==> src/rtl/sdcard_spi_engine.sv <==
// SPI master engine for the SD-card interface.
// Clocks bursts of (count+1) words of WORD_BITS bits, MSB first, CPHA=0, with a
// programmable SCLK half-period and idle polarity. In response-hunt mode MOSI is
// held high while MISO is clocked until the first 0 bit, which becomes the MSB
// of the first received word; too many leading 1 bits end the burst with timeout.
//
// Ports:
//   clk, rst              system clock, asynchronous active-high reset
//   sclk, mosi, miso      card pins
//   divider, cpol, hunt,  transfer configuration, latched at start
//   hunt_limit, count
//   start                 one-cycle request, ignored while busy
//   tx_data / tx_load     transmit word and its sample strobe
//   rx_data / rx_valid    last received word and its update strobe
//   busy, done, timeout   transfer status
module sdcard_spi_engine #(
   parameter int unsigned DIV_WIDTH  = 8,
   parameter int unsigned WORD_BITS  = 8,
   parameter int unsigned CNT_WIDTH  = 10,
   parameter int unsigned HUNT_WIDTH = 8
) (
   input  logic                  clk,
   input  logic                  rst,
   output logic                  sclk,
   output logic                  mosi,
   input  logic                  miso,
   input  logic [DIV_WIDTH-1:0]  divider,
   input  logic                  cpol,
   input  logic                  hunt,
   input  logic [HUNT_WIDTH-1:0] hunt_limit,
   input  logic [CNT_WIDTH-1:0]  count,
   input  logic                  start,
   input  logic [WORD_BITS-1:0]  tx_data,
   output logic                  tx_load,
   output logic [WORD_BITS-1:0]  rx_data,
   output logic                  rx_valid,
   output logic                  busy,
   output logic                  done,
   output logic                  timeout
);

   localparam int unsigned BitW = $clog2(WORD_BITS + 1);
   localparam logic [BitW-1:0] WordLast = BitW'(WORD_BITS);

   typedef enum logic [1:0] {StIdle, StHunt, StShift, StFinish} state_e;

   state_e                state_q;
   logic [DIV_WIDTH-1:0]  div_q;
   logic [DIV_WIDTH-1:0]  tick_cnt_q;
   logic                  cpol_q;
   logic                  hunt_q;
   logic [HUNT_WIDTH-1:0] limit_q;
   logic [HUNT_WIDTH:0]   hunt_cnt_q;
   logic                  hunt_to_q;
   logic [CNT_WIDTH-1:0]  wcnt_q;
   logic [BitW-1:0]       bit_cnt_q;
   logic                  trail_q;     // next tick is the trailing edge of a bit
   logic [WORD_BITS-1:0]  tx_sr_q;
   logic [WORD_BITS-1:0]  rx_sr_q;
   logic                  sclk_q;
   logic [WORD_BITS-1:0]  rx_data_q;
   logic                  rx_valid_q;
   logic                  done_q;
   logic                  timeout_q;

   logic                  active;
   logic                  tick;
   logic                  word_end;
   logic [HUNT_WIDTH:0]   hunt_next;

   assign active    = (state_q == StHunt) || (state_q == StShift);
   assign tick      = active && (tick_cnt_q == div_q);
   assign word_end  = (state_q == StShift) && tick && trail_q && (bit_cnt_q == WordLast);
   assign hunt_next = hunt_cnt_q + 1'b1;

   // tx_load is combinational so the sequencer sees it in the cycle tx_data is sampled.
   assign tx_load  = ((state_q == StIdle) && start && !hunt) ||
                     (word_end && (wcnt_q != '0) && !hunt_q);
   assign mosi     = (state_q == StShift) ? tx_sr_q[WORD_BITS-1] : 1'b1;
   assign sclk     = sclk_q;
   assign busy     = (state_q != StIdle);
   assign rx_data  = rx_data_q;
   assign rx_valid = rx_valid_q;
   assign done     = done_q;
   assign timeout  = timeout_q;

   always_ff @(posedge clk or posedge rst) begin
      if (rst) begin
         state_q    <= StIdle;
         div_q      <= '0;
         tick_cnt_q <= '0;
         cpol_q     <= 1'b0;
         hunt_q     <= 1'b0;
         limit_q    <= '0;
         hunt_cnt_q <= '0;
         hunt_to_q  <= 1'b0;
         wcnt_q     <= '0;
         bit_cnt_q  <= '0;
         trail_q    <= 1'b0;
         tx_sr_q    <= '1;
         rx_sr_q    <= '0;
         sclk_q     <= 1'b0;
         rx_data_q  <= '0;
         rx_valid_q <= 1'b0;
         done_q     <= 1'b0;
         timeout_q  <= 1'b0;
      end else begin
         rx_valid_q <= 1'b0;
         done_q     <= 1'b0;
         timeout_q  <= 1'b0;
         case (state_q)
            StIdle: begin
               sclk_q <= cpol;
               if (start) begin
                  div_q      <= divider;
                  cpol_q     <= cpol;
                  hunt_q     <= hunt;
                  limit_q    <= hunt_limit;
                  wcnt_q     <= count;
                  tick_cnt_q <= '0;
                  hunt_cnt_q <= '0;
                  hunt_to_q  <= 1'b0;
                  bit_cnt_q  <= '0;
                  trail_q    <= 1'b0;
                  if (hunt) begin
                     tx_sr_q <= '1;
                     state_q <= StHunt;
                  end else begin
                     tx_sr_q <= tx_data;
                     state_q <= StShift;
                  end
               end
            end
            StHunt, StShift: begin
               tick_cnt_q <= tick ? '0 : tick_cnt_q + 1'b1;
               if (tick) begin
                  if (!trail_q) begin
                     // Leading edge: leave idle level, sample MISO.
                     sclk_q  <= ~cpol_q;
                     trail_q <= 1'b1;
                     if (state_q == StHunt) begin
                        if (miso) begin
                           hunt_cnt_q <= hunt_next;
                           // Finish the current bit cleanly; exit on its trailing edge.
                           if (hunt_next >= {1'b0, limit_q}) hunt_to_q <= 1'b1;
                        end else begin
                           rx_sr_q   <= {rx_sr_q[WORD_BITS-2:0], 1'b0};
                           bit_cnt_q <= BitW'(1);
                           state_q   <= StShift;
                        end
                     end else begin
                        rx_sr_q   <= {rx_sr_q[WORD_BITS-2:0], miso};
                        bit_cnt_q <= bit_cnt_q + 1'b1;
                     end
                  end else begin
                     // Trailing edge: back to idle level, advance TX.
                     sclk_q  <= cpol_q;
                     trail_q <= 1'b0;
                     if (state_q == StHunt) begin
                        if (hunt_to_q) state_q <= StFinish;
                     end else if (bit_cnt_q == WordLast) begin
                        rx_data_q  <= rx_sr_q;
                        rx_valid_q <= 1'b1;
                        bit_cnt_q  <= '0;
                        if (wcnt_q != '0) begin
                           wcnt_q  <= wcnt_q - 1'b1;
                           tx_sr_q <= hunt_q ? '1 : tx_data;
                        end else begin
                           state_q <= StFinish;
                        end
                     end else begin
                        tx_sr_q <= {tx_sr_q[WORD_BITS-2:0], 1'b1};
                     end
                  end
               end
            end
            StFinish: begin
               sclk_q    <= cpol_q;
               done_q    <= 1'b1;
               timeout_q <= hunt_to_q;
               state_q   <= StIdle;
            end
            default: state_q <= StIdle;
         endcase
      end
   end

endmodule

==> config.mk <==
export PLATFORM = ihp-sg13g2
export DESIGN_NAME = sdcard_spi_engine
export DESIGN_NICKNAME = d
export VERILOG_FILES = /design/src/rtl/sdcard_spi_engine.sv
export SDC_FILE = /design/constraint.sdc
export NUM_CORES = 1
export LEC_CHECK = 0
export ABC_CLOCK_PERIOD_IN_PS = 2400
export BUFFER_PORTS_ARGS = -buffer_cell sg13g2_buf_2
export CAP_MARGIN = 20
export CORE_ASPECT_RATIO = 0.9
export CORE_MARGIN = 20
export CORE_UTILIZATION = 58
export CTS_CLUSTER_DIAMETER = 60
export DETAILED_ROUTE_END_ITERATION = 10
export GPL_TIMING_DRIVEN = 0
export PLACE_DENSITY = 0.82
export SLEW_MARGIN = 40
export SYNTH_ARGS = -nofsm -noshare
export SYNTH_HDL_FRONTEND = slang
export SYNTH_SLANG_ARGS = --single-unit
==> constraint.sdc <==
create_clock -name clk -period 2.4 [get_ports clk]
set_clock_uncertainty 0.05 [all_clocks]
set_input_delay 0.12 -clock clk [delete_from_list [all_inputs] [get_ports clk]]
set_output_delay 0.12 -clock clk [all_outputs]
set_load 0.05 [all_outputs]
==> qor.yml, run 1 <==
routing:
  wl_um: 15500
  route.metal3.wl_um: 6890
  wl_metal2_um: 7900
  wl_per_cell_um: 25.1
  drtAntennaViolNets: 0
  vias: 3878
  drcViolationCount: 0
  dr_wl_metal4_um: 664
  drt_pass1_iterations: 4
  drt-initial-drc-count: 378
  vias_per_cell: 6.30
floorplan:
  ios: 55
  die_y_um: 150
  dieArea_um2: 24400
  tap_cells: 0
  die_w_um: 162
  rows: 28
  fp.coreArea_um2: 12900
  initial_core_util_pct: 60.6
logic_synthesis:
  yosysMostFrequentCell: "dfrbpq_1"
  synth_compound_area_share_pct: 14.7
  ys.flop_type: "dfrbpq_1"
  netlist_area_um2: 7820
  ys_ff_latch: 81
  synth_common_cells: "dfrbpq_1, o21ai_1, mux2_1, nand2_1, nor2_1"
  synth_comb_area_leader: "simple AND/OR/NAND/NOR gates"
  yosys_warnings: 1
  synth.area.top_cells: "dfrbpq_1, mux2_1, o21ai_1"
  yosys.area.top_type: "dfrbpq_1"
  yosys.area_share.simple_pct: 17.1
  synth_cell_type_count: 30
  muxShareOfSynthArea_pct: 9.75
  syn_avg_cell_area_um2: 17.0
  ys_seq_area_share_pct: 50.7
  yosys.area.top_type_share_pct: 50.7
  synth_xor_area_share_pct: 2.23
  syn_inst: 459
  synthesis.nets: 499
power_and_ir_drop:
  ir_worst_vdd_uv: 7140
  p_leak_nw: 281
  power_density_nw_per_um2: 516
clock_network:
  htree_num_levels: 4
  clock_sinks: 81
  clkLatencyLatePin_ps: 340
  clk_pin_slew_ps: 40
  cts_setup_buffers: 0
  cts_made_buffers: 17
  clock_path_buffers: 2
  tritoncts: "built"
  cts-root-buf: "buf_4"
timing:
  drv_fanout: 1
  drv_slew: 0
  worst_pin_slew_ps: 429
  setup_ws_ps: 302
  fin_crit_sh_pct: 87.4
  rsz0062_at_grt: "false"
  clock.fmax_ghz: 0.477
  holdWs_ps: 150
  setup-tns-final_ps: 0
  fin_crit_ps: 2100
  slew-limit-headroom_pct: 82.9
  setup_viol: 0
  hold_viol: 0
placement:
  dp.cells: 547
  pre_cts_slack_ps: 391
  globalplace.congestion: 0.511
  port_buffers: 54
  place.detailed.hpwl_um: 11500
critical_path:
  cp_data_required_time_ps: 2570
  endpoint: "hunt_cnt_q[2]"
  startpoint_type: "register"
  reg2reg_to: "hunt_cnt_q[2]"
  end_kind: "register"
  critPathMaxFanout: 8
  path_class: "reg2reg"
  reg2regPathDepth: 10
  rrSetupSlack_ps: 300
  cp.arrival_ps: 2270
  crit_start: "tick_cnt_q[2]"
  r2r-start: "tick_cnt_q[2]"
min_path:
  hp-class: "in2async"
grt:
  antenna_found_initial: 0
  gr-usage-all-layers_pct: 8.92
  grt_pass1_wl_um: 24600
  first_global_vias: 3831
  grt_max_degree: 17
  grt_overflow: 0
layout:
  drive_above_1_share_pct: 14.1
  diodes: 0
  final-instance-count-excl-fill: 616
  fin_nets: 643
  nFillCells: 529
  area_growth_pct: 23.2
run_status:
  violations: "max-fanout violations"
  status: "complete, but fails checks"
run:
  maxCapViolCount: 0
==> critical path, stage by stage (launching register included) <==
cell	delay (ps)
dfrbpq_1	230
xnor2_1	120
nand4_1	320
o21ai_1	270
buf_8	140
buf_1	170
nand2b_2	150
buf_4	120
buf_1	150
nor4_1	140
a21o_1	110
==> final cells by class <==
cell class	count	area (um2)	share of cell area (%)
Buffer	31	312	3.24
Clock buffer	17	392	4.07
Clock inverter	15	81.6	0.847
Inverter	22	120	1.24
Multi-Input combinational cell	325	3420	35.5
Sequential cell	81	3970	41.2
Timing Repair Buffer	125	1340	13.9
==> worst min-delay path by stage <==
stage / start / end / cells past startpoint
4_1_cts: start / hunt_cnt_q[7] / 5
6_report: rst / trail_q / 3
2_1_floorplan: count[9] / wcnt_q[9] / 2
5_1_grt: start / hunt_cnt_q[7] / 5
3_5_place_dp: rx_sr_q[1] / rx_sr_q[1] / 2
3_3_place_gp: rx_sr_q[1] / rx_sr_q[1] / 2
==> registers in the layout (all words and copies together), names as in the netlist, 2 cells and up <==
signal	cells
tick_cnt_q	8
state_q	2
limit_q	8
tx_sr_q	8
div_q	8
bit_cnt_q	4
rx_data	8
rx_sr_q	8
wcnt_q	10
hunt_cnt_q	9
==> layer usage <==
metal   vias to the layer above  share of wire, %  global-route usage [%]
Metal4                        3               4.3                       0
Metal5                        -             0.039                       0
Metal2                     1760                51                    23.0
Metal3                      151                45                    13.8
Metal1                     1964                 -                       -
==> what timing repair did <==
| item | 4_1_cts | 5_1_grt |
|---|---|---|
| gates resized for setup | 0 | 0 |
| endpoints found under the hold margin | 39 | 0 |
| hold buffers | 37 | 0 |
==> power by group <==
group / switching [W] / total [W] / internal [W]
clock network: 0.000366 / 0.000888 / 0.000522
logic: 0.000847 / 0.00155 / 0.000703
registers: 0.000177 / 0.00253 / 0.00236
==> cell usage in the layout, fill, tap and decap left out, drive strengths merged <==
master,netlist,final
a221oi,4,4
and4,1,1
o21ai,69,69
nor2,31,31
dfrbpq,81,81
and3,2,2
or3,1,1
nand2,38,38
xnor2,12,12
nor4,8,8
a21oi,24,24
a22oi,8,8
dlygate4sd3,0,37
inv,22,37
nand3,10,10
nor3,16,16
nor2b,6,6
mux2,42,42
nand4,5,5
a21o,12,12
nand2b,11,11
and2,16,16
buf,31,136
or2,4,4
or4,1,1
nand3b,4,4
==> cell families (layout without fill, tap and decap cells) <==
group / Yosys count / count (layout)
and+or+nand+nor: 154 / 154
AOI/OAI and AO/OA: 117 / 117
DFF: 81 / 81
buffers and inverters: 53 / 210
muxes: 42 / 42
xor gates and xnor gates: 12 / 12
==> per-stage QoR <==
step / utilization [%] / cell area, um2 / power [W]
finish: 74.7 / 9630 / 0.00497
global route: 74.7 / 9630 / 0.00522
CTS: 74.7 / 9630 / 0.00498
detailed placement: 66.3 / 8560 / 0.00405
global placement: 64.4 / 8310 / 0.00390
floorplan: - / 7820 / 0.00362
No activity file was read; power rests on OpenSTA's default activity.
==> inputs of run 2 (changes only) <==
--- a/config.mk
+++ b/config.mk
@@ -10,11 +10,10 @@
 export CAP_MARGIN = 20
 export CORE_ASPECT_RATIO = 0.9
 export CORE_MARGIN = 20
-export CORE_UTILIZATION = 58
+export CORE_UTILIZATION = 35
 export CTS_CLUSTER_DIAMETER = 60
 export DETAILED_ROUTE_END_ITERATION = 10
 export GPL_TIMING_DRIVEN = 0
-export PLACE_DENSITY = 0.82
 export SLEW_MARGIN = 40
 export SYNTH_ARGS = -nofsm -noshare
 export SYNTH_HDL_FRONTEND = slang
==> constraint.sdc (replaced) <==
create_clock -name clk -period 2.4 [get_ports clk]
set_clock_uncertainty 0.05 [all_clocks]
set_input_delay 0.24 -clock clk [delete_from_list [all_inputs] [get_ports clk]]
set_output_delay 0.24 -clock clk [all_outputs]
set_load 0.05 [all_outputs]
==> run 2 against run 1 <==
The run still ends with max-fanout violations unresolved. Sequential power about the same. Via count decreased by 7.4%. Worst setup slack lost 50 ps. Routed wire length shrank 0.54%. Largest power group unchanged.
==> qor.yml, run 2 (synthesis results as in run 1) <==
clock_network:
  clkLatencyLatePin_ps: 300
  clk_pin_slew_ps: 30
  clock_sinks: 81
  cts_made_buffers: 17
  cts-resized-gates: 0
  tritoncts: "built"
  htree_num_levels: 4
  cts-root-buf: "buf_8"
  ctsHoldBuffers: 0
  clock_path_buffers: 2
  cts_setup_buffers: 0
placement:
  globalplace.congestion: 0.498
  pre_cts_slack_ps: 389
  placed_area_um2: 8550
  port_buffers: 54
  dp.cells: 546
  place.detailed.hpwl_um: 11800
routing:
  vias: 3590
  dr_wl_metal4_um: 263
  drcViolationCount: 0
  drtAntennaViolNets: 0
  wl_per_cell_um: 26.6
  route.metal3.wl_um: 6680
  wl_metal2_um: 8440
  wl_um: 15400
  drt-initial-drc-count: 143
  drt_pass1_iterations: 4
  vias_per_cell: 6.21
critical_path:
  path_class: "reg2out"
  reg2regPathDepth: 11
  end_kind: "output port"
  cp_cell_sequence: "xnor2_1 -> nand4_1 -> nor2_1 -> nand2_1 -> or4_1 -> o21ai_1 -> buf_2"
  cp_data_required_time_ps: 2110
  critPathMaxFanout: 5
  startpoint_type: "register"
  crit_start: "tick_cnt_q[4]"
  cp.arrival_ps: 1860
  r2r-start: "tick_cnt_q[4]"
  critPathSlowestCell: "nand4_1"
  critPathMaxStageDelay_ps: 310
power_and_ir_drop:
  ir_worst_vdd_uv: 9870
  power_density_nw_per_um2: 588
  p_leak_nw: 806
grt:
  first_global_vias: 3656
  grt_overflow: 0
  grt_max_degree: 17
  antenna_found_initial: 0
  grt_pass1_wl_um: 24000
  gr-usage-all-layers_pct: 5.84
floorplan:
  initial_core_util_pct: 36.6
  ios: 55
  die_w_um: 198
  dieArea_um2: 35900
  rows: 36
  fp.coreArea_um2: 21400
  tap_cells: 0
  die_y_um: 182
layout:
  nFillCells: 1286
  mostFrequentLayoutCell: "dfrbpq_1"
  multi_input_area_um2: 3420
  fin_nets: 605
  regMostFlops: "wcnt_q"
  final_area_um2: 9380
  reg.largest.list: "wcnt_q x10, hunt_cnt_q x9"
  most-common-layout-cells: "dfrbpq_1, o21ai_1, buf_2, buf_1, mux2_1"
  final_core_util_pct: 43.9
  diodes: 0
  area_growth_pct: 20.0
  final-instance-count-excl-fill: 578
  largest_register_ffs: 10
  ff_latch_area_um2: 3970
  drive_above_1_share_pct: 15.1
timing:
  rsz0062_at_grt: "false"
  slew-limit-headroom_pct: 84.7
  fin_crit_sh_pct: 89.5
  setup_viol: 0
  drv_slew: 0
  hold_viol: 0
  clock.fmax_ghz: 0.465
  worst_pin_slew_ps: 383
  fin_crit_ps: 2150
  setup_ws_ps: 252
  drv_fanout: 1
min_path:
  hp-class: "in2reg"
  hold_path.startpoint: "divider[4]"
  hold_path_depth: 2
run:
  maxCapViolCount: 0
run_status:
  status: "complete, but fails checks"
  violations: "max-fanout violations"
[run 2: changes by cell type in the layout (fill, tap and decap cells not counted), sizes merged]
cell / before / now
buf: 136 / 135
dlygate4sd3: 37 / 0
[run 2: final timing paths]
kind / end / slack, ps
min in group asynchronous: timeout / 450
setup / recovery: tx_load / 250
setup reg to reg: wcnt_q[5] / 360
hold reg to reg: sclk / 240
hold / removal: div_q[4] / 80
max in group asynchronous: done / 1280
[run 2: cell type report]
type / instances / share of cell area [%]
sequential: 81 / 42.3
inverter: 22 / 1.28
clock buffer: 17 / 7.99
clock inverter: 15 / 0.870
timing repair buffer: 87 / 7.78
multi-input combinational: 325 / 36.5
buffer: 31 / 3.33
[run 2: power by group]
| group | internal (W) | switching (W) |
|---|---|---|
| registers | 0.00236 | 0.000170 |
| clock network | 0.00102 | 0.000468 |
| logic | 0.000670 | 0.000834 |
| total | 0.00404 | 0.00147 |
[run 2: worst max-delay path: cells and delay by family (launching register included)]
kind / cells / cell delay [ps]
flops: 1 / 220
compound gates: 1 / 70
xor+xnor: 1 / 140
buf+inv: 1 / 190
simple gates: 4 / 950
[run 2: per-stage QoR]
step / total power (W) / hold slack (ps) / TNS (ps)
after floorplan: 0.00362 / 214 / 0
after global placement: 0.00393 / 229 / -8710
after detailed placement: 0.00404 / 236 / 0
after CTS: 0.00554 / 60.1 / 0
after global routing: 0.00578 / 50.3 / 0
final: 0.00552 / 79.6 / 0
[run 2: routing by layer]
metal	global-route usage, %	share of wire [%]	vias to the layer above
Metal1	-	-	1886
Metal2	14.4	55	1641
Metal5	0	0	-
Metal4	0.111	1.7	0
Metal3	9.40	43	63
==> inputs of run 3 (changes only) <==
--- a/config.mk
+++ b/config.mk
@@ -5,6 +5,7 @@
 export SDC_FILE = /design/constraint.sdc
 export NUM_CORES = 1
 export LEC_CHECK = 0
+export ABC_AREA = 1
 export ABC_CLOCK_PERIOD_IN_PS = 2400
 export BUFFER_PORTS_ARGS = -buffer_cell sg13g2_buf_2
 export CAP_MARGIN = 20
==> run 3 against run 2 <==
The flow still finishes with violations (max-fanout violations). Final cell count is 7.3% higher. Die area is 1.5% lower. Area after synthesis is 1.9% lower. Sequential share of layout area is 0.83 points higher. Routed wire length is 5.9% lower. Critical path depth is 4 higher. Sequential power is 4% higher. Utilization is 0.45 points lower. Clock power hardly changed. Synthesized cell count is 10% higher. Combinational power is 3% higher. Largest cell class unchanged. Largest power group unchanged.
==> qor.yml, run 3 <==
run_status:
  status: "complete, but fails checks"
  violations: "max-fanout violations"
min_path:
  hp-class: "in2reg"
  hold_path_depth: 3
logic_synthesis:
  ys_ff_latch: 81
  syn_inst: 505
  netlist_area_um2: 7670
  syn_avg_cell_area_um2: 15.2
  yosys.area.top_type_share_pct: 51.8
  synth_cell_type_count: 31
  ys.flop_type: "dfrbpq_1"
  synth.area.top_cells: "dfrbpq_1, nand2_1, o21ai_1"
  yosysMostFrequentCell: "nand2_1"
  ys_seq_area_share_pct: 51.8
  yosys_warnings: 1
  synth_common_cells: "nand2_1, dfrbpq_1, inv_1, nor2_1, o21ai_1"
  synthesis.nets: 545
  yosys.area.top_type: "dfrbpq_1"
critical_path:
  rrSetupSlack_ps: 340
  end_kind: "output port"
  cp_data_required_time_ps: 2110
  reg2regPathDepth: 15
  cp_cell_sequence: "buf_8 -> nor2b_2 -> nand2b_2 -> buf_8 -> nand3_1 -> nor3_2 -> nand2_2 -> nor2_2 -> nand3_1 -> o21ai_1 -> buf_2"
  cpLargestDelayFamily: "simple AND/OR/NAND/NOR gates"
  worst-path-buf-inv: 3
  critPathMaxFanout: 8
  worst-path-stages: 11
  path_class: "reg2out"
  cp.arrival_ps: 1850
  startpoint_type: "register"
  critPathMaxStageDelay_ps: 200
  critPathSlowestCell: "nor2_2"
routing:
  drt_pass1_iterations: 4
  drt-initial-drc-count: 197
  wl_um: 14500
  vias: 3647
  vias_per_cell: 5.88
  drtAntennaViolNets: 0
  wl_per_cell_um: 23.3
  drcViolationCount: 0
floorplan:
  fp.coreArea_um2: 21200
  dieArea_um2: 35400
  ios: 55
  rows: 36
  die_y_um: 180
  tap_cells: 0
  die_w_um: 196
  initial_core_util_pct: 36.2
clock_network:
  cts-resized-gates: 0
  cts_setup_buffers: 0
  cts_made_buffers: 17
  htree_num_levels: 4
  clock_path_buffers: 2
  cts-root-buf: "buf_8"
  ctsHoldBuffers: 0
  clk_pin_slew_ps: 30
  clock_sinks: 81
  tritoncts: "built"
  clkLatencyLatePin_ps: 290
timing:
  fin_crit_sh_pct: 89.1
  worst_pin_slew_ps: 332
  drv_slew: 0
  fin_crit_ps: 2140
  slew-limit-headroom_pct: 86.8
  setup_viol: 0
  clock.fmax_ghz: 0.467
  holdWs_ps: 71.2
  rsz0062_at_grt: "false"
  drv_fanout: 1
  hold_viol: 0
layout:
  most-common-layout-cells: "nand2_1, dfrbpq_1, inv_1, buf_2"
  nFillCells: 1293
  drive_above_1_share_pct: 15.5
  mostFrequentLayoutCell: "nand2_1"
  largest_register_ffs: 10
  area_growth_pct: 20.0
  reg.largest.list: "wcnt_q x10, hunt_cnt_q x9"
  regMostFlops: "wcnt_q"
  final-instance-count-excl-fill: 620
  fin_nets: 647
  diodes: 0
power_and_ir_drop:
  swShare_pct: 27.7
  power.total_w: 0.00565
  netSwitchingPower_w: 0.00157
  power_frac_seq_pct: 46.6
  power_density_nw_per_um2: 614
  p_comb_share_pct: 27.4
  ir_worst_vdd_uv: 11500
  power.share.clock_pct: 26.0
  intPower_w: 0.00408
  p_leak_nw: 802
placement:
  port_buffers: 54
  dp.cells: 588
  place.detailed.hpwl_um: 11300
  globalplace.congestion: 0.490
grt:
  gr-usage-all-layers_pct: 5.56
  grt_overflow: 0
  antenna_found_initial: 0
  grt_max_degree: 17
  grt_pass1_wl_um: 23000
  first_global_vias: 3703
run:
  maxCapViolCount: 0
==> run 3: changes by cell type in the layout (fill, tap and decap cells not counted), sizes merged, moves of 11 or more <==
cell   delta
inv      +39
and2     -15
nand3    +23
a21oi    +16
nand2    +61
mux2     -27
o21ai    -21
buf      -17
a21o     -11
nor2     +23
==> run 3: power by group through the flow <==
stage | Clock [W] | Sequential (W) | Combinational (W)
floorplan | 0 | 0.00263 | 0.00113
global placement | 0 | 0.00265 | 0.00144
detailed placement | 0 | 0.00265 | 0.00154
CTS | 0.00150 | 0.00263 | 0.00155
global route | 0.00155 | 0.00267 | 0.00174
finish | 0.00147 | 0.00263 | 0.00155
==> run 3: area by class of cell <==
| cell class | instances | area, um2 | area share [%] |
|---|---|---|---|
| Clock inverter | 15 | 81.6 | 0.888 |
| Timing Repair Buffer | 83 | 700 | 7.61 |
| Buffer | 18 | 194 | 2.11 |
| Sequential cell | 81 | 3970 | 43.1 |
| Clock buffer | 17 | 749 | 8.15 |
| Inverter | 61 | 336 | 3.65 |
| Multi-Input combinational cell | 345 | 3170 | 34.5 |
==> run 3: kinds of logic after synthesis <==
kind of cell	after synthesis	share of synthesized area (%)
compound gates	99	12.2
xor+xnor	15	2.84
buf+inv	79	6.91
flops	81	51.8
mux	15	3.55
simple gates	216	22.8
==> run 3: per-layer routing <==
layer | share of wire (%) | wire length (um) | GRT usage [%] | vias to the layer above
Metal1 | - | - | - | 1928
Metal2 | 54 | 7830 | 13.9 | 1657
Metal3 | 44 | 6410 | 8.89 | 62
Metal5 | 0 | 0 | 0 | -
Metal4 | 1.6 | 233 | 0 | 0
==> run 3: through the flow <==
stage,worst slack (ps),setup TNS [ps],utilization [%],area [um2]
2_1_floorplan,498,0,-,7670
5_1_grt,82.2,0,43.5,9200
4_1_cts,242,0,43.5,9200
3_3_place_gp,-144,-10020,38.5,8160
3_5_place_dp,358,0,39.5,8370
6_report,261,0,43.5,9200
==> run 3: final timing paths <==
check | end | start
min reg2reg | tx_sr_q[5] | tx_sr_q[5]
max | tx_load | state_q[1]
max in group asynchronous | rx_data[3] | rst
max reg2reg | hunt_cnt_q[6] | state_q[1]
min | limit_q[5] | hunt_limit[5]
min in group asynchronous | rx_data[5] | rst
==> run 3: tightest hold or removal path: stages <==
cell and delay, ps:
buf_2 50, nor2_1 30, a21oi_1 30
